===== src/rtl/seg_scan_mux.sv =====
// seg_scan_mux
// Purpose: time-multiplexes five active-low 7-segment patterns onto one shared
// segment bus for a common-anode 5-digit display. All digit patterns and the
// brightness level are latched together at the start of each frame, so a
// displayed frame never mixes old and new data. Each digit slot opens with a
// short all-off window that suppresses ghosting, and 16-level PWM sets the
// brightness during the rest of the slot.
//
// Ports:
//   i_Clk         system clock (shared with the CPU)
//   i_Rst         synchronous active-high reset
//   i_Enable      scan enable; low blanks the display and parks the scan at frame start
//   i_Seg_first   active-low segment pattern, digit 0
//   i_Seg_second  active-low segment pattern, digit 1
//   i_Seg_third   active-low segment pattern, digit 2
//   i_Seg_fourth  active-low segment pattern, digit 3
//   i_Seg_fifth   active-low segment pattern, digit 4
//   i_Brightness  PWM duty level, 0 = off, 15 = fully on
//   o_Seg         shared active-low segment bus (registered)
//   o_Digit_n     active-low anode enables, bit k = digit k (registered)
//   o_Frame_done  one-cycle pulse on the first cycle of each new frame
`timescale 1ns/1ps

module seg_scan_mux #(
  parameter int CLK_DIV      = 50000,
  parameter int BLANK_CYCLES = 16
) (
  input  logic       i_Clk,
  input  logic       i_Rst,
  input  logic       i_Enable,
  input  logic [6:0] i_Seg_first,
  input  logic [6:0] i_Seg_second,
  input  logic [6:0] i_Seg_third,
  input  logic [6:0] i_Seg_fourth,
  input  logic [6:0] i_Seg_fifth,
  input  logic [3:0] i_Brightness,
  output logic [6:0] o_Seg,
  output logic [4:0] o_Digit_n,
  output logic       o_Frame_done
);

  localparam int SLOT_W = (CLK_DIV > 1) ? $clog2(CLK_DIV) : 1;
  localparam logic [SLOT_W-1:0] SLOT_LAST = SLOT_W'(CLK_DIV - 1);
  localparam logic [SLOT_W-1:0] BLANK_END = SLOT_W'(BLANK_CYCLES);
  localparam logic [SLOT_W-1:0] SLOT_ONE  = SLOT_W'(1);

  localparam logic [6:0] SEG_OFF   = 7'h7F;
  localparam logic [4:0] ANODE_OFF = 5'h1F;

  logic [SLOT_W-1:0] slot_cnt;
  logic [2:0]        idx;
  logic [3:0]        pwm_cnt;
  logic [6:0]        shadow [5];
  logic [3:0]        bright_sh;

  logic              slot_wrap;
  logic              frame_start;
  logic              active;
  logic              lit;
  logic [6:0]        cur_seg;
  logic [4:0]        cur_anode;

  assign slot_wrap   = (slot_cnt == SLOT_LAST);
  assign frame_start = (slot_cnt == '0) && (idx == 3'd0);
  assign active      = (slot_cnt >= BLANK_END);

  // Level 15 is forced fully on; otherwise the 4-bit PWM phase gives
  // bright_sh lit cycles out of every 16.
  assign lit = active && ((bright_sh == 4'hF) || (pwm_cnt < bright_sh));

  // Pattern and anode for the digit owning the current slot.
  always_comb begin
    cur_seg   = SEG_OFF;
    cur_anode = ANODE_OFF;
    case (idx)
      3'd0: begin cur_seg = shadow[0]; cur_anode = 5'b11110; end
      3'd1: begin cur_seg = shadow[1]; cur_anode = 5'b11101; end
      3'd2: begin cur_seg = shadow[2]; cur_anode = 5'b11011; end
      3'd3: begin cur_seg = shadow[3]; cur_anode = 5'b10111; end
      3'd4: begin cur_seg = shadow[4]; cur_anode = 5'b01111; end
      default: begin cur_seg = SEG_OFF; cur_anode = ANODE_OFF; end
    endcase
  end

  always_ff @(posedge i_Clk) begin
    if (i_Rst) begin
      slot_cnt     <= '0;
      idx          <= 3'd0;
      pwm_cnt      <= 4'd0;
      for (int k = 0; k < 5; k++) shadow[k] <= SEG_OFF;
      bright_sh    <= 4'hF;
      o_Seg        <= SEG_OFF;
      o_Digit_n    <= ANODE_OFF;
      o_Frame_done <= 1'b0;
    end else if (!i_Enable) begin
      // Parking at slot 0 / digit 0 makes the first re-enabled cycle a frame start.
      slot_cnt     <= '0;
      idx          <= 3'd0;
      pwm_cnt      <= 4'd0;
      o_Seg        <= SEG_OFF;
      o_Digit_n    <= ANODE_OFF;
      o_Frame_done <= 1'b0;
    end else begin
      if (frame_start) begin
        shadow[0] <= i_Seg_first;
        shadow[1] <= i_Seg_second;
        shadow[2] <= i_Seg_third;
        shadow[3] <= i_Seg_fourth;
        shadow[4] <= i_Seg_fifth;
        bright_sh <= i_Brightness;
      end

      if (slot_wrap) begin
        slot_cnt <= '0;
        idx      <= (idx == 3'd4) ? 3'd0 : idx + 3'd1;
      end else begin
        slot_cnt <= slot_cnt + SLOT_ONE;
      end

      // Held at zero through the blank window so every slot starts its PWM
      // pattern at phase 0 on the first active cycle.
      pwm_cnt <= active ? pwm_cnt + 4'd1 : 4'd0;

      // Only a real 4->0 wrap pulses, never the parked start after reset or enable.
      o_Frame_done <= slot_wrap && (idx == 3'd4);

      if (lit) begin
        o_Seg     <= cur_seg;
        o_Digit_n <= cur_anode;
      end else begin
        o_Seg     <= SEG_OFF;
        o_Digit_n <= ANODE_OFF;
      end
    end
  end

endmodule

===== config.mk =====
export PLATFORM = asap7
export DESIGN_NAME = seg_scan_mux
export DESIGN_NICKNAME = d
export VERILOG_FILES = /design/src/rtl/seg_scan_mux.sv
export SDC_FILE = /design/constraint.sdc
export NUM_CORES = 1
export LEC_CHECK = 0
export BUFFER_PORTS_ARGS = -buffer_cell BUFx3_ASAP7_75t_R
export CAP_MARGIN = 20
export CORE_ASPECT_RATIO = 0.5
export CORE_MARGIN = 0.75
export CORE_UTILIZATION = 60
export CORNER = BC
export CTS_CLUSTER_DIAMETER = 15
export DETAILED_ROUTE_END_ITERATION = 12
export PLACE_DENSITY = 0.82
export SLEW_MARGIN = 40
export SYNTH_ARGS = -nofsm -noshare
export SYNTH_HDL_FRONTEND = slang
export SYNTH_SLANG_ARGS = --single-unit

===== constraint.sdc =====
# times in ps, capacitances in fF
create_clock -name i_Clk -period 360 [get_ports i_Clk]
set_input_delay 36 -clock i_Clk [delete_from_list [all_inputs] [get_ports i_Clk]]
set_output_delay 36 -clock i_Clk [all_outputs]
set_load 3 [all_outputs]

== Word level (Yosys, flattened, before mapping) ==
Memories as Yosys holds them, arrays and structs flattened.
Index checks and enable logic that the tools add are counted.
Word-level totals
  word-level logic and storage cells: 52
  memories: 1
  register bits: 40
  RAM bits: 35
Cells by class
  reduce and logical (&&, ||, !) cells: 11
  bitwise logic cells: 8
  add/sub/neg operators: 3
  eq/ne operators: 6
  multiplexer cells: 14
  magnitude comparators: 2
Memory list
  shadow: words 5, bits a word 7, read ports 5, clocked after Yosys merged registers in 0, write ports 5, line 53  | logic [6:0] shadow [5];
Operators by type and width (number)
  2-to-1 mux 7 bit: 5
  case mux 7 bit (5 select lines): 1
  case mux 5 bit (5 select lines): 1
  adder 16 x 1 -> 16 bit (second input constant): 1
  equality test 16 bit (second input constant): 1
  greater-or-equal comparator 16 x 5 -> 1 bit (second input constant): 1
  zero test 16 bit: 1
  OR reduction 3 bit: 3
  equality test 3 x 2 -> 1 bit (second input constant): 2
  2-to-1 mux 1 bit: 6
  bitwise OR 1 bit: 5
  adder 4 x 1 -> 4 bit (second input constant): 1
  equality test 4 bit (second input constant): 1
  < comparator 4 bit: 1
  adder 3 x 1 -> 3 bit (second input constant): 1
  equality test 3 x 1 -> 1 bit (second input constant): 1
  equality test 3 bit (second input constant): 1
  logical AND 1 bit: 3
  zero test 3 bit: 1
  2-to-1 mux 3 bit: 1
  NOT 1 bit: 3
  AND reduction 2 bit: 1
  OR reduction 2 bit: 1
  logical OR 1 bit: 1

== Depth between registers and ports, before layout ==
Gate-level depths: netlist of run 1.
  depth after elaboration: 7
  gate-level depth with buffers: 8
  gate-level depth less buffers: 5

== Worst setup path after synthesis of run 1 ==
No wires, ideal clock.
  kind: register to register
  from: register slot_cnt[0]
  to: register slot_cnt[15]
  stages on the path, launching flop included: 6
  period minus slack after synthesis: 211.4 ps
  data required time: 345.1 ps
  library setup time: 14.9 ps
  data arrival time: 196.5 ps
  path slack: 148.6 ps
  cell sequence: DFFHQNx1 OR5x2 OR3x1 OR4x1 XOR2x2 AND2x4
On the way
  longest elaborated chain between the ends: 2
  elaborated cells on any way between the ends: 3
  classes of those cells: add/sub: 1; eq/ne: 1; reduce/logical: 1
RTL lines
  start: declaration: line 50  | logic [SLOT_W-1:0] slot_cnt;
  start signal: assignment: line 117  | slot_cnt <= slot_cnt + SLOT_ONE;
  parallel branches: the longest is 2 deep, another holds adder 16 x 1 -> 16 bit
Several ways; the timed one is not identified.
A chain may end at the register's enable or synchronous reset.

== Worst setup path after layout of run 1 ==
Ends and elaborated chain as after synthesis.

==> impl_results.md, run 1 <==
- IO Pins: 55
- Layout cell share with drive strength beyond 1: 0.390
- Layout area overhead: 15.9%
- Slew headroom: 0.735
- RSZ-0062 raised after global routing: no
- CTS tree: done
- H-tree Lvls: 3
- Max layer used: M5
- Synth cell types: 30
- Setup Fix Bufs, Post-CTS: 0
- Worst r2r path cells: 5
- Worst skew pair latency: 47 ps
- Hold path depth: 2
- Final Skew: 3.07 ps
- Remaining DRCs: 0
- Critical Path RT: 399 ps
- Area after DPL: 51.0 µm²
- Highest Clock Rate: 4570 MHz
- Vias per Instance: 7.05
- Synth Warn #: 1
- HP Class: input port to register
- Slew @ Worst Pin: 84.8 ps
- # port buffers: 54
- Vias post-DR: 3110
- Post-Place Cells: 418
- Fin Setup TNS: 0 ps
- Total Power: 0.624 mW
- Register area share after synthesis: 0.473
- Largest net degree at the start of global routing: 40
- DRT iter0 DRCs: 138
- Row count: 22
- Most common cell after layout, fill and taps aside: DFFHQNx1
- Status: complete, no violations
- Avg WL per Cell: 1.78 µm
- Final GP Congestion: 0.521
- Max Cap Viol: 0
- ANT cells: 0
- First-pass GRT wire length: 1.27 mm
- Routed wl M3: 377 µm
- Final setup vio count: 0
- CTS clock-pin slew for the worst setup and hold paths: 18 ps
- Worst setup SP type: register
- Congestion Overflow GR: 0
- Starting Density: 0.630
- Fillers: 346
- M2 Wirelength: 307 µm
- Synth top area cells: DFFHQNx1 47%, OA22x2 12%, INVx1 5.6%, NAND2x1 4.9%, AO21x1 4.2%
- Maximum clock path buffer count: 2
- Worst Path Max Fanout: 7
- Max-slew violation count: 0
- Crit Path Class: register to register
- Final #Nets: 435
- Syn Nets: 376
- Cell taking the most area after synthesis: DFFHQNx1
- Post-synthesis register bit count: 75
- LEAKAGE: 33.8 nW
- Routed M4 length: 72 µm
- Die Footprint: 107 µm²
- Final WL: 787 µm
- Vias in the first global route: 2979
- Final Cell Area: 53.6 µm²
- Most frequent cells in the layout: 75 x DFFHQNx1, 59 x INVx1, 57 x BUFx3, 39 x OA22x2, 26 x NAND2x1
- Yosys top cell area share: 0.473
- Final Hold Viols: 0
- Crit end category: register
- Syn_area_per_cell: 0.139 µm²
- Antenna Nets Post-Route: 0
- Cell Pwr Density: 11600 nW/µm²
- Non-Filler Instances: 441
- Worst hold margin: 2.62 ps
- HPWL after DPL: 556 µm
- Final period util: 0.607
- Clock root cell: BUFx4
- Arr. time, crit path: 258 ps
- CORE AREA: 73.5 µm²
- Post-Synthesis Cells: 334
- Chip Width: 13.9 µm
- Synthesized cell area: 46.3 µm²
- CTS sink count: 75
- Die Y: 7.71 µm
- Final critical-path required period: 219 ps
- Pre-Repair DR Iteration Count: 3
- Num CTS Buffers: 9
- Peak supply drop: 4.91 mV
- GR Util All Layers: 0.0935
-- critical path: stages, from the launching register on --
cell and delay, ps:
DFFHQNx1 54, OR5x2 50, OR3x1 34, OR4x1 33, XOR2x2 27, AND2x4 13
-- synthesized netlist by cell type --
master    number
BUFx6f         1
AND2x2        10
OAI21x1        3
AND5x1         1
NOR2x2         1
NAND2x1       26
OR5x2          1
AOI21x1        2
AO32x1         1
OA211x2        9
AO211x2        1
AND3x1        17
AND5x2         1
OR3x1         13
AND4x1         3
XOR2x2         4
NOR2x1         6
BUFx12f        1
AO22x1         2
AO221x1        7
OA22x2        39
OR2x2          7
AND2x4         1
OR4x1          5
DFFHQNx1      75
BUFx3          5
XNOR2x2        1
INVx1         59
AO21x1        22
BUFx2         10
-- per-layer routing --
metal	global-route usage	vias up
M3	0.187	186
M4	0.0411	45
M2	0.198	1625
M6	0	0
M1	-	1254
M5	0.0288	0
M7	0	-
-- power breakdown --
group / internal (mW) / switching [mW] / total [mW]
Clock: 0.126 / 0.110 / 0.236
Combinational: 0.0324 / 0.0230 / 0.0554
Sequential: 0.327 / 0.00592 / 0.333
-- stage by stage --
stage / worst slack, ps / util
after floorplan: 149 / -
after global placement: 111 / 0.694
after detailed placement: 106 / 0.694
after CTS: 111 / 0.720
after global routing: 136 / 0.730
final: 141 / 0.730
-- state kept, by name, summed over array words and instances, names as in the netlist --
signal	cells
o_Digit_n	5
o_Frame_done	1
slot_cnt	16
bright_sh	4
pwm_cnt	4
shadow	35
idx	3
o_Seg	7
-- final timing paths --
path	from	endpoint	slack (ps)
worst max-delay path	slot_cnt[0]	slot_cnt[15]	141
worst max register to register	slot_cnt[0]	slot_cnt[15]	141
worst min register to register	shadow[0][14]	shadow[0][14]	46
worst min-delay path	i_Brightness[0]	bright_sh[0]	3
-- area by class of cell --
type	count	area, µm²	area share
inverter	59	2.58	0.0482
multi-input combinational	183	20.2	0.378
timing repair buffer	65	5.72	0.107
sequential	75	21.9	0.408
clock buffer	13	1.74	0.0324
clock inverter	2	0.175	0.00326
tap	44	1.28	0.0239
-- logic make-up after synthesis --
family	synth area share
AND/OR/NAND/NOR	0.185
AO/OA/AOI/OAI	0.235
buffers and inverters	0.0898
flip-flops	0.473
XOR/XNOR	0.0173
-- timing repair --
item / CTS / global route
hold buffers: 0 / 6
setup endpoints to repair: 0 / 0
endpoints found under the hold margin: 0 / 6
gates resized for setup: 0 / 0
Power figures use the tool's default switching activity.
==> inputs of run 2 (changes only) <==
--- a/config.mk
+++ b/config.mk
@@ -9,11 +9,11 @@
 export CAP_MARGIN = 20
 export CORE_ASPECT_RATIO = 0.5
 export CORE_MARGIN = 0.75
-export CORE_UTILIZATION = 60
+export CORE_UTILIZATION = 51
 export CORNER = BC
 export CTS_CLUSTER_DIAMETER = 15
 export DETAILED_ROUTE_END_ITERATION = 12
-export PLACE_DENSITY = 0.82
+export PLACE_DENSITY = 0.74
 export SLEW_MARGIN = 40
 export SYNTH_ARGS = -nofsm -noshare
 export SYNTH_HDL_FRONTEND = slang
==> constraint.sdc (replaced) <==
# times in ps, capacitances in fF
create_clock -name i_Clk -period 180 [get_ports i_Clk]
set_input_delay 18 -clock i_Clk [delete_from_list [all_inputs] [get_ports i_Clk]]
set_output_delay 18 -clock i_Clk [all_outputs]
set_load 3 [all_outputs]
==> run 2 against run 1 <==
The flow now finishes with violations (setup timing); cell area is 18% higher; register-to-register slack worse by 150 ps; clock skew grew 0.25 ps; wire length increased by 18%; via count is 16% higher; setup slack lost 150 ps; non-clock buffer count up 108; first-iteration DRC count decreased by 38%; clock-buffer cell count up 1; worst hold slack gained 2.2 ps; clock power rose to 2.6 times the previous value; highest routed layer unchanged.
==> impl_results.md, run 2 (synthesis gave the netlist of run 1 again) <==
- Max Cap Viol: 0 (unchanged)
- Worst setup SP type: register
- IO Pins: 55 (unchanged)
- Critical Path RT: 225 ps (-174 ps)
- Final critical-path required period: 194 ps (-25.0 ps)
- Fin worst setup slack: -13.6 ps (-155 ps)
- Slew @ Worst Pin: 45.0 ps (-39.7 ps)
- First-pass GRT wire length: 1.55 mm (+22%)
- Most frequent cells in the layout: 88 x BUFx3, 79 x BUFx2, 74 x DFFHQNx1, 59 x INVx1, 39 x OA22x2
- Hold Path Origin: i_Rst
- Final setup vio count: 48 (+48)
- Starting Density: 0.531 (-0.0989)
- Post-Place Cells: 454 (+8.6%)
- Maximum clock path buffer count: 2 (unchanged)
- CTS sink count: 75 (unchanged)
- Violated checks: setup timing
- DRT iter0 DRCs: 86 (-38%)
- Remaining DRCs: 0 (unchanged)
- Max reg flops: 35 (unchanged)
- Chip Width: 15.0 µm (+7.6%)
- Final GP Congestion: 0.540 (+3.6%)
- Hold path depth: 4 (+2)
- Row count: 24 (+9.1%)
- CORE AREA: 87.1 µm² (+19%)
- Cell Pwr Density: 22700 nW/µm² (+95%)
- Logic pwr share: 0.108 (+0.019)
- Crit end category: register
- Largest regs: shadow (35), slot_cnt (16), o_Seg (7)
- Arr. time, crit path: 239 ps (-19 ps)
- Setup WS pre-CTS: -18.2 ps (-124 ps)
- Avg WL per Cell: 1.68 µm (-6.1%)
- Sw frac: 0.215 (-0.00717)
- Sequential Power Share: 0.464 (-0.069)
- Clock root cell: BUFx4
- Routed M4 length: 78 µm (+8.3%)
- Pre-Repair DR Iteration Count: 4 (+1)
- Peak supply drop: 6.85 mV (+40%)
- Num CTS Buffers: 9 (unchanged)
- LEAKAGE: 43.3 nW (+28%)
- Layout cell share with drive strength beyond 1: 0.528 (+0.137)
- M4 global-route usage: 0.0335 (-0.00760)
- Worst Path Max Fanout: 14 (+7)
- Worst skew pair latency: 48 ps (about the same)
- M2 Wirelength: 346 µm (+13%)
- Worst hold margin: 4.86 ps (+2.24 ps)
- Max-slew violation count: 0 (unchanged)
- Clock power frac: 0.428 (+0.050)
- Vias post-DR: 3599 (+16%)
- Slew headroom: 0.859 (+0.124)
- Final Skew: 3.32 ps (+0.254 ps)
- Final WL: 928 µm (+18%)
- Most common cell after layout, fill and taps aside: BUFx3
- Final period util: 1.08 (+0.468)
- Worst setup startpoint: slot_cnt[3]
- Final #Nets: 543 (+25%)
- RR Startpoint: slot_cnt[3]
- M3 global-route usage: 0.213 (+0.0252)
- Vias in the first global route: 3652 (+23%)
- Register name with the most flops: shadow
- ANT cells: 0 (unchanged)
- Layout area overhead: 36.4%
- Worst r2r path cells: 7 (+2)
- CTS clock-pin slew for the worst setup and hold paths: 19 ps (about the same)
- Crit Path Class: register to register
- RSZ-0062 raised after global routing: yes
- # port buffers: 54 (unchanged)
- H-tree Lvls: 3 (unchanged)
- HPWL after DPL: 632 µm (+14%)
- Die Y: 8.24 µm (+6.8%)
- Util after Layout: 0.724 (-0.00526)
- Antenna Nets Post-Route: 0 (unchanged)
- Largest net degree at the start of global routing: 30 (-25%)
- Busiest grt layer: M3
- Routed wl M3: 472 µm (+25%)
- Switch Pwr: 0.308 mW (+120%)
- Final Hold Viols: 0 (unchanged)
- Vias per Instance: 6.50 (-7.9%)
- Congestion Overflow GR: 0 (unchanged)
- Grt M2 use: 0.195 (-0.00304)
- Status: finished with violations
- Die Footprint: 123 µm² (+15%)
- Highest Clock Rate: 5170 MHz (+13%)
- GR Util All Layers: 0.0979 (+0.00434)
- Cell internal pwr: 1.12 mW (+130%)
- HP Class: input port to register
- Total Power: 1.43 mW (+130%)
- CTS tree: done
- Non-Filler Instances: 554 (+26%)
==> run 2: cell count changes in the layout (fill, tap and decap cells not counted), sizes merged <==
cell  previous run  this run
BUF             78       187
==> run 2: power by group through the flow <==
| stage | clock network (mW) | registers (mW) | logic [mW] |
|---|---|---|---|
| 2_1_floorplan | 0 | 0.688 | 0.0786 |
| 3_3_place_gp | 0 | 0.688 | 0.112 |
| 3_5_place_dp | 0 | 0.688 | 0.114 |
| 4_1_cts | 0.615 | 0.664 | 0.154 |
| 5_1_grt | 0.637 | 0.664 | 0.161 |
| 6_report | 0.613 | 0.664 | 0.155 |
==> run 2: cell type report <==
cell class                 count  area, µm²
multi-input combinational    183       20.3
inverter                      59       2.58
fill                         385       24.0
clock buffer                  14       2.46
clock inverter                 2      0.175
timing repair buffer         173       14.3
tap                           48       1.40
sequential                    75       21.9
==> run 2: critical path: stages, from the launching register on <==
cell and delay [ps]:
DFFHQNx1 41, BUFx3 16, AND5x1 30, AND4x1 25, INVx1 7, OR3x2 30
BUFx6f 19, OA22x2 20
==> run 2: final timing paths <==
kind	end	slack [ps]
setup reg to reg	shadow[0][31]	-14
hold reg to reg	shadow[0][18]	46
hold / removal	idx[2]	5
setup / recovery	shadow[0][31]	-14
==> run 2: through the flow <==
stage               area, µm²  TNS (ps)
detailed placement       54.1      -476
floorplan                46.5      -248
global placement         54.1      -389
finish                   63.1      -488
CTS                      63.0      -396
global route             63.1      -680
==> run 2: metal layers <==
metal / vias to the layer above / part of all wire
M7: - / 0
M6: 0 / 0
M5: 0 / 0.032
M4: 47 / 0.084
M3: 184 / 0.51
M2: 1897 / 0.37
M1: 1471 / -
==> run 2: what timing repair did <==
item | 4_1_cts | 5_1_grt
setup buffers | 3 | 2
pin swaps | 11 | 11
gates cloned | 1 | 0
hold buffers | 79 | 0
setup endpoints to repair | 49 | 58
endpoints found under the hold margin | 42 | 0
resized for setup | 5 | 0
==> inputs of run 3 (changes only) <==
--- a/config.mk
+++ b/config.mk
@@ -7,8 +7,8 @@
 export LEC_CHECK = 0
 export BUFFER_PORTS_ARGS = -buffer_cell BUFx3_ASAP7_75t_R
 export CAP_MARGIN = 20
-export CORE_ASPECT_RATIO = 0.5
-export CORE_MARGIN = 0.75
+export CORE_ASPECT_RATIO = 1.75
+export CORE_MARGIN = 2
 export CORE_UTILIZATION = 51
 export CORNER = BC
 export CTS_CLUSTER_DIAMETER = 15
==> run 3 against run 2 <==
Cell area grew 0.72%; sequential power about the same; flip-flop and latch count did not move; worst hold slack got worse by 0.29 ps; total power shrank 18%; critical endpoint is now shadow[0][13]; largest cell class unchanged; cell count grew 8.1%; the flow still finishes with violations (setup timing); largest power group unchanged; via count is 2.7% lower; register-to-register slack about the same; highest routed layer unchanged; setup slack got worse by 0.70 ps; non-clock buffer count up 3; global-route usage is 3.1 points lower.
==> impl_results.md, run 3 (synthesis gave the netlist of run 1 again) <==
- Status: finished with violations
- Violated checks: setup timing
- Max Cap Viol: 0 (unchanged)
- Area after DPL: 55.6 µm² (+2.7%)
- Remaining DRCs: 0 (unchanged)
- Final Cell Area: 63.6 µm² (+0.72%)
- Die Y: 16.6 µm (+100%)
- ANT cells: 0 (unchanged)
- Total Power: 1.17 mW (-18%)
- WP buf/inv: 3 (unchanged)
- Crit path max-delay family: simple AND/OR/NAND/NOR gates
- Maximum clock path buffer count: 2 (unchanged)
- Vias post-DR: 3503 (-2.7%)
- Layout area overhead: 37.4%
- Logic pwr share: 0.133 (+0.025)
- Largest stage delay, worst path: 40 ps (about the same)
- Antenna Nets Post-Route: 0 (unchanged)
- # port buffers: 54 (unchanged)
- Crit end category: register
- Largest regs: shadow (35), slot_cnt (16), o_Seg (7)
- HPWL after DPL: 680 µm (+7.7%)
- CP cell instances: BUFx3 > AND5x1 > AND4x1 > INVx1 > OR3x2 > BUFx6f > OA22x2
- Critical Path RT: 224 ps (about the same)
- CP max-delay cell: DFFHQNx1
- LEAKAGE: 42.6 nW (-1.6%)
- Slew headroom: 0.854 (-0.00510)
- Final #Nets: 547 (+0.74%)
- Crit Path Class: register to register
- Slew @ Worst Pin: 46.7 ps (+1.63 ps)
- RR Startpoint: slot_cnt[2]
- CP Depth: 7 (unchanged)
- Register name with the most flops: shadow
- CTS clock-pin slew for the worst setup and hold paths: 16 ps (-3 ps)
- Row count: 46 (+92%)
- Routed M4 length: 48 µm (-38%)
- Final critical-path required period: 194 ps (+0.697 ps)
- Die Footprint: 186 µm² (+51%)
- Most common cell after layout, fill and taps aside: BUFx3
- Avg WL per Cell: 1.63 µm (-2.8%)
- IO Pins: 55 (unchanged)
- Clock power frac: 0.299 (-0.129)
- M2 Wirelength: 336 µm (-2.9%)
- Final GP Congestion: 0.557 (+3.2%)
- Fin Setup TNS: -512 ps (-24.1 ps)
- Largest net degree at the start of global routing: 24 (-20%)
- Fin worst setup slack: -14.3 ps (-0.697 ps)
- CORE AREA: 88.5 µm² (+1.6%)
- Worst skew pair latency: 46 ps (about the same)
- Worst setup SP type: register
- Most frequent cells in the layout: 89 x BUFx3, 82 x BUFx2, 74 x DFFHQNx1, 59 x INVx1, 39 x OA22x2
- RSZ-0062 raised after global routing: yes
- Sequential Power Share: 0.568 (+0.104)
- Hold Path Origin: i_Rst
- Max-slew violation count: 0 (unchanged)
- Final setup vio count: 49 (+2.1%)
- Final period util: 1.08 (+0.00387)
- Hold path depth: 4 (unchanged)
- Switch Pwr: 0.266 mW (-14%)
- Starting Density: 0.523 (-0.00840)
- Worst r2r path cells: 7 (unchanged)
- Vias per Instance: 5.85 (-10%)
- HP Class: input port to register
- Sw frac: 0.227 (+0.0114)
- First-pass GRT wire length: 1.62 mm (+4.7%)
- Max reg flops: 35 (unchanged)
- DRT iter0 DRCs: 63 (-27%)
- Hold Path Sink: idx[2]
- Peak supply drop: 4.13 mV (-40%)
- Pre-Repair DR Iteration Count: 3 (-1)
- Routed wl M3: 537 µm (+14%)
- Worst Path Max Fanout: 16 (+2)
- CTS tree: done
- Final Hold Viols: 0 (unchanged)
- Cell Pwr Density: 18400 nW/µm² (-19%)
- Vias in the first global route: 3585 (-1.8%)
- Num CTS Buffers: 9 (unchanged)
- Final Skew: 3.08 ps (-0.248 ps)
- Highest Clock Rate: 5150 MHz (-0.36%)
- CTS sink count: 75 (unchanged)
- Layout cell share with drive strength beyond 1: 0.529 (+0.000932)
- Arr. time, crit path: 238 ps (about the same)
- Cell internal pwr: 0.906 mW (-19%)
- RR Endpoint: shadow[0][13]
- Clock root cell: BUFx4
- Final WL: 975 µm (+5.1%)
- GR Util All Layers: 0.0669 (-0.0310)
- H-tree Lvls: 3 (unchanged)
- Congestion Overflow GR: 0 (unchanged)
- Chip Width: 11.2 µm (-25%)
- R2r setup slk: -14 ps (about the same)
run 3: layout make-up:
class | instances | area [µm²]
clock buffer | 13 | 1.25
fill | 453 | 25.0
inverter | 59 | 2.58
tap | 92 | 2.68
sequential | 75 | 21.9
timing repair buffer | 176 | 14.7
multi-input combinational | 184 | 20.5
run 3: metal layers:
metal | vias to the layer above | GRT usage | share of wire
M1 | 1477 | - | -
M2 | 1875 | 0.123 | 0.34
M3 | 108 | 0.151 | 0.55
M4 | 43 | 0.0135 | 0.049
M5 | 0 | 0.0336 | 0.052
M6 | 0 | 0 | 0
M7 | - | 0 | 0
run 3: power by group through the flow:
stage / logic (mW) / clock network (mW) / registers (mW)
6_report: 0.156 / 0.351 / 0.666
3_3_place_gp: 0.111 / 0 / 0.688
5_1_grt: 0.163 / 0.373 / 0.666
4_1_cts: 0.154 / 0.353 / 0.666
3_5_place_dp: 0.112 / 0 / 0.688
2_1_floorplan: 0.0786 / 0 / 0.688
run 3: worst min-delay path, cell delays in order:
cell    delay, ps
BUFx3          11
INVx1           7
AND3x1         13
AO32x1         13
run 3: per-stage QoR:
stage	hold WS (ps)	worst slack, ps	util	instances
final	4.57	-14.3	0.718	599
after global routing	3.21	-17.6	0.718	599
after CTS	3.29	-13.2	0.713	595
after detailed placement	35.3	-21.8	0.628	499
after global placement	35.2	-19.5	0.628	499
after floorplan	24.3	-29.6	-	334
run 3: repair_timing:
item                       CTS  global route
gates cloned                 2             0
setup buffers                3             4
hold buffers                79             0
resized for setup            5             2
hold endpoints to repair    40             0
pin swaps                   14             5
setup endpoints to repair   57            54
run 3: worst max-delay path by stage:
stage | startpoint | to | slack (ps)
floorplan | slot_cnt[1] | slot_cnt[15] | -30
global placement | slot_cnt[0] | slot_cnt[15] | -19
detailed placement | slot_cnt[0] | slot_cnt[15] | -22
CTS | slot_cnt[2] | shadow[0][26] | -13
global route | slot_cnt[2] | shadow[0][26] | -18
finish | slot_cnt[2] | shadow[0][13] | -14
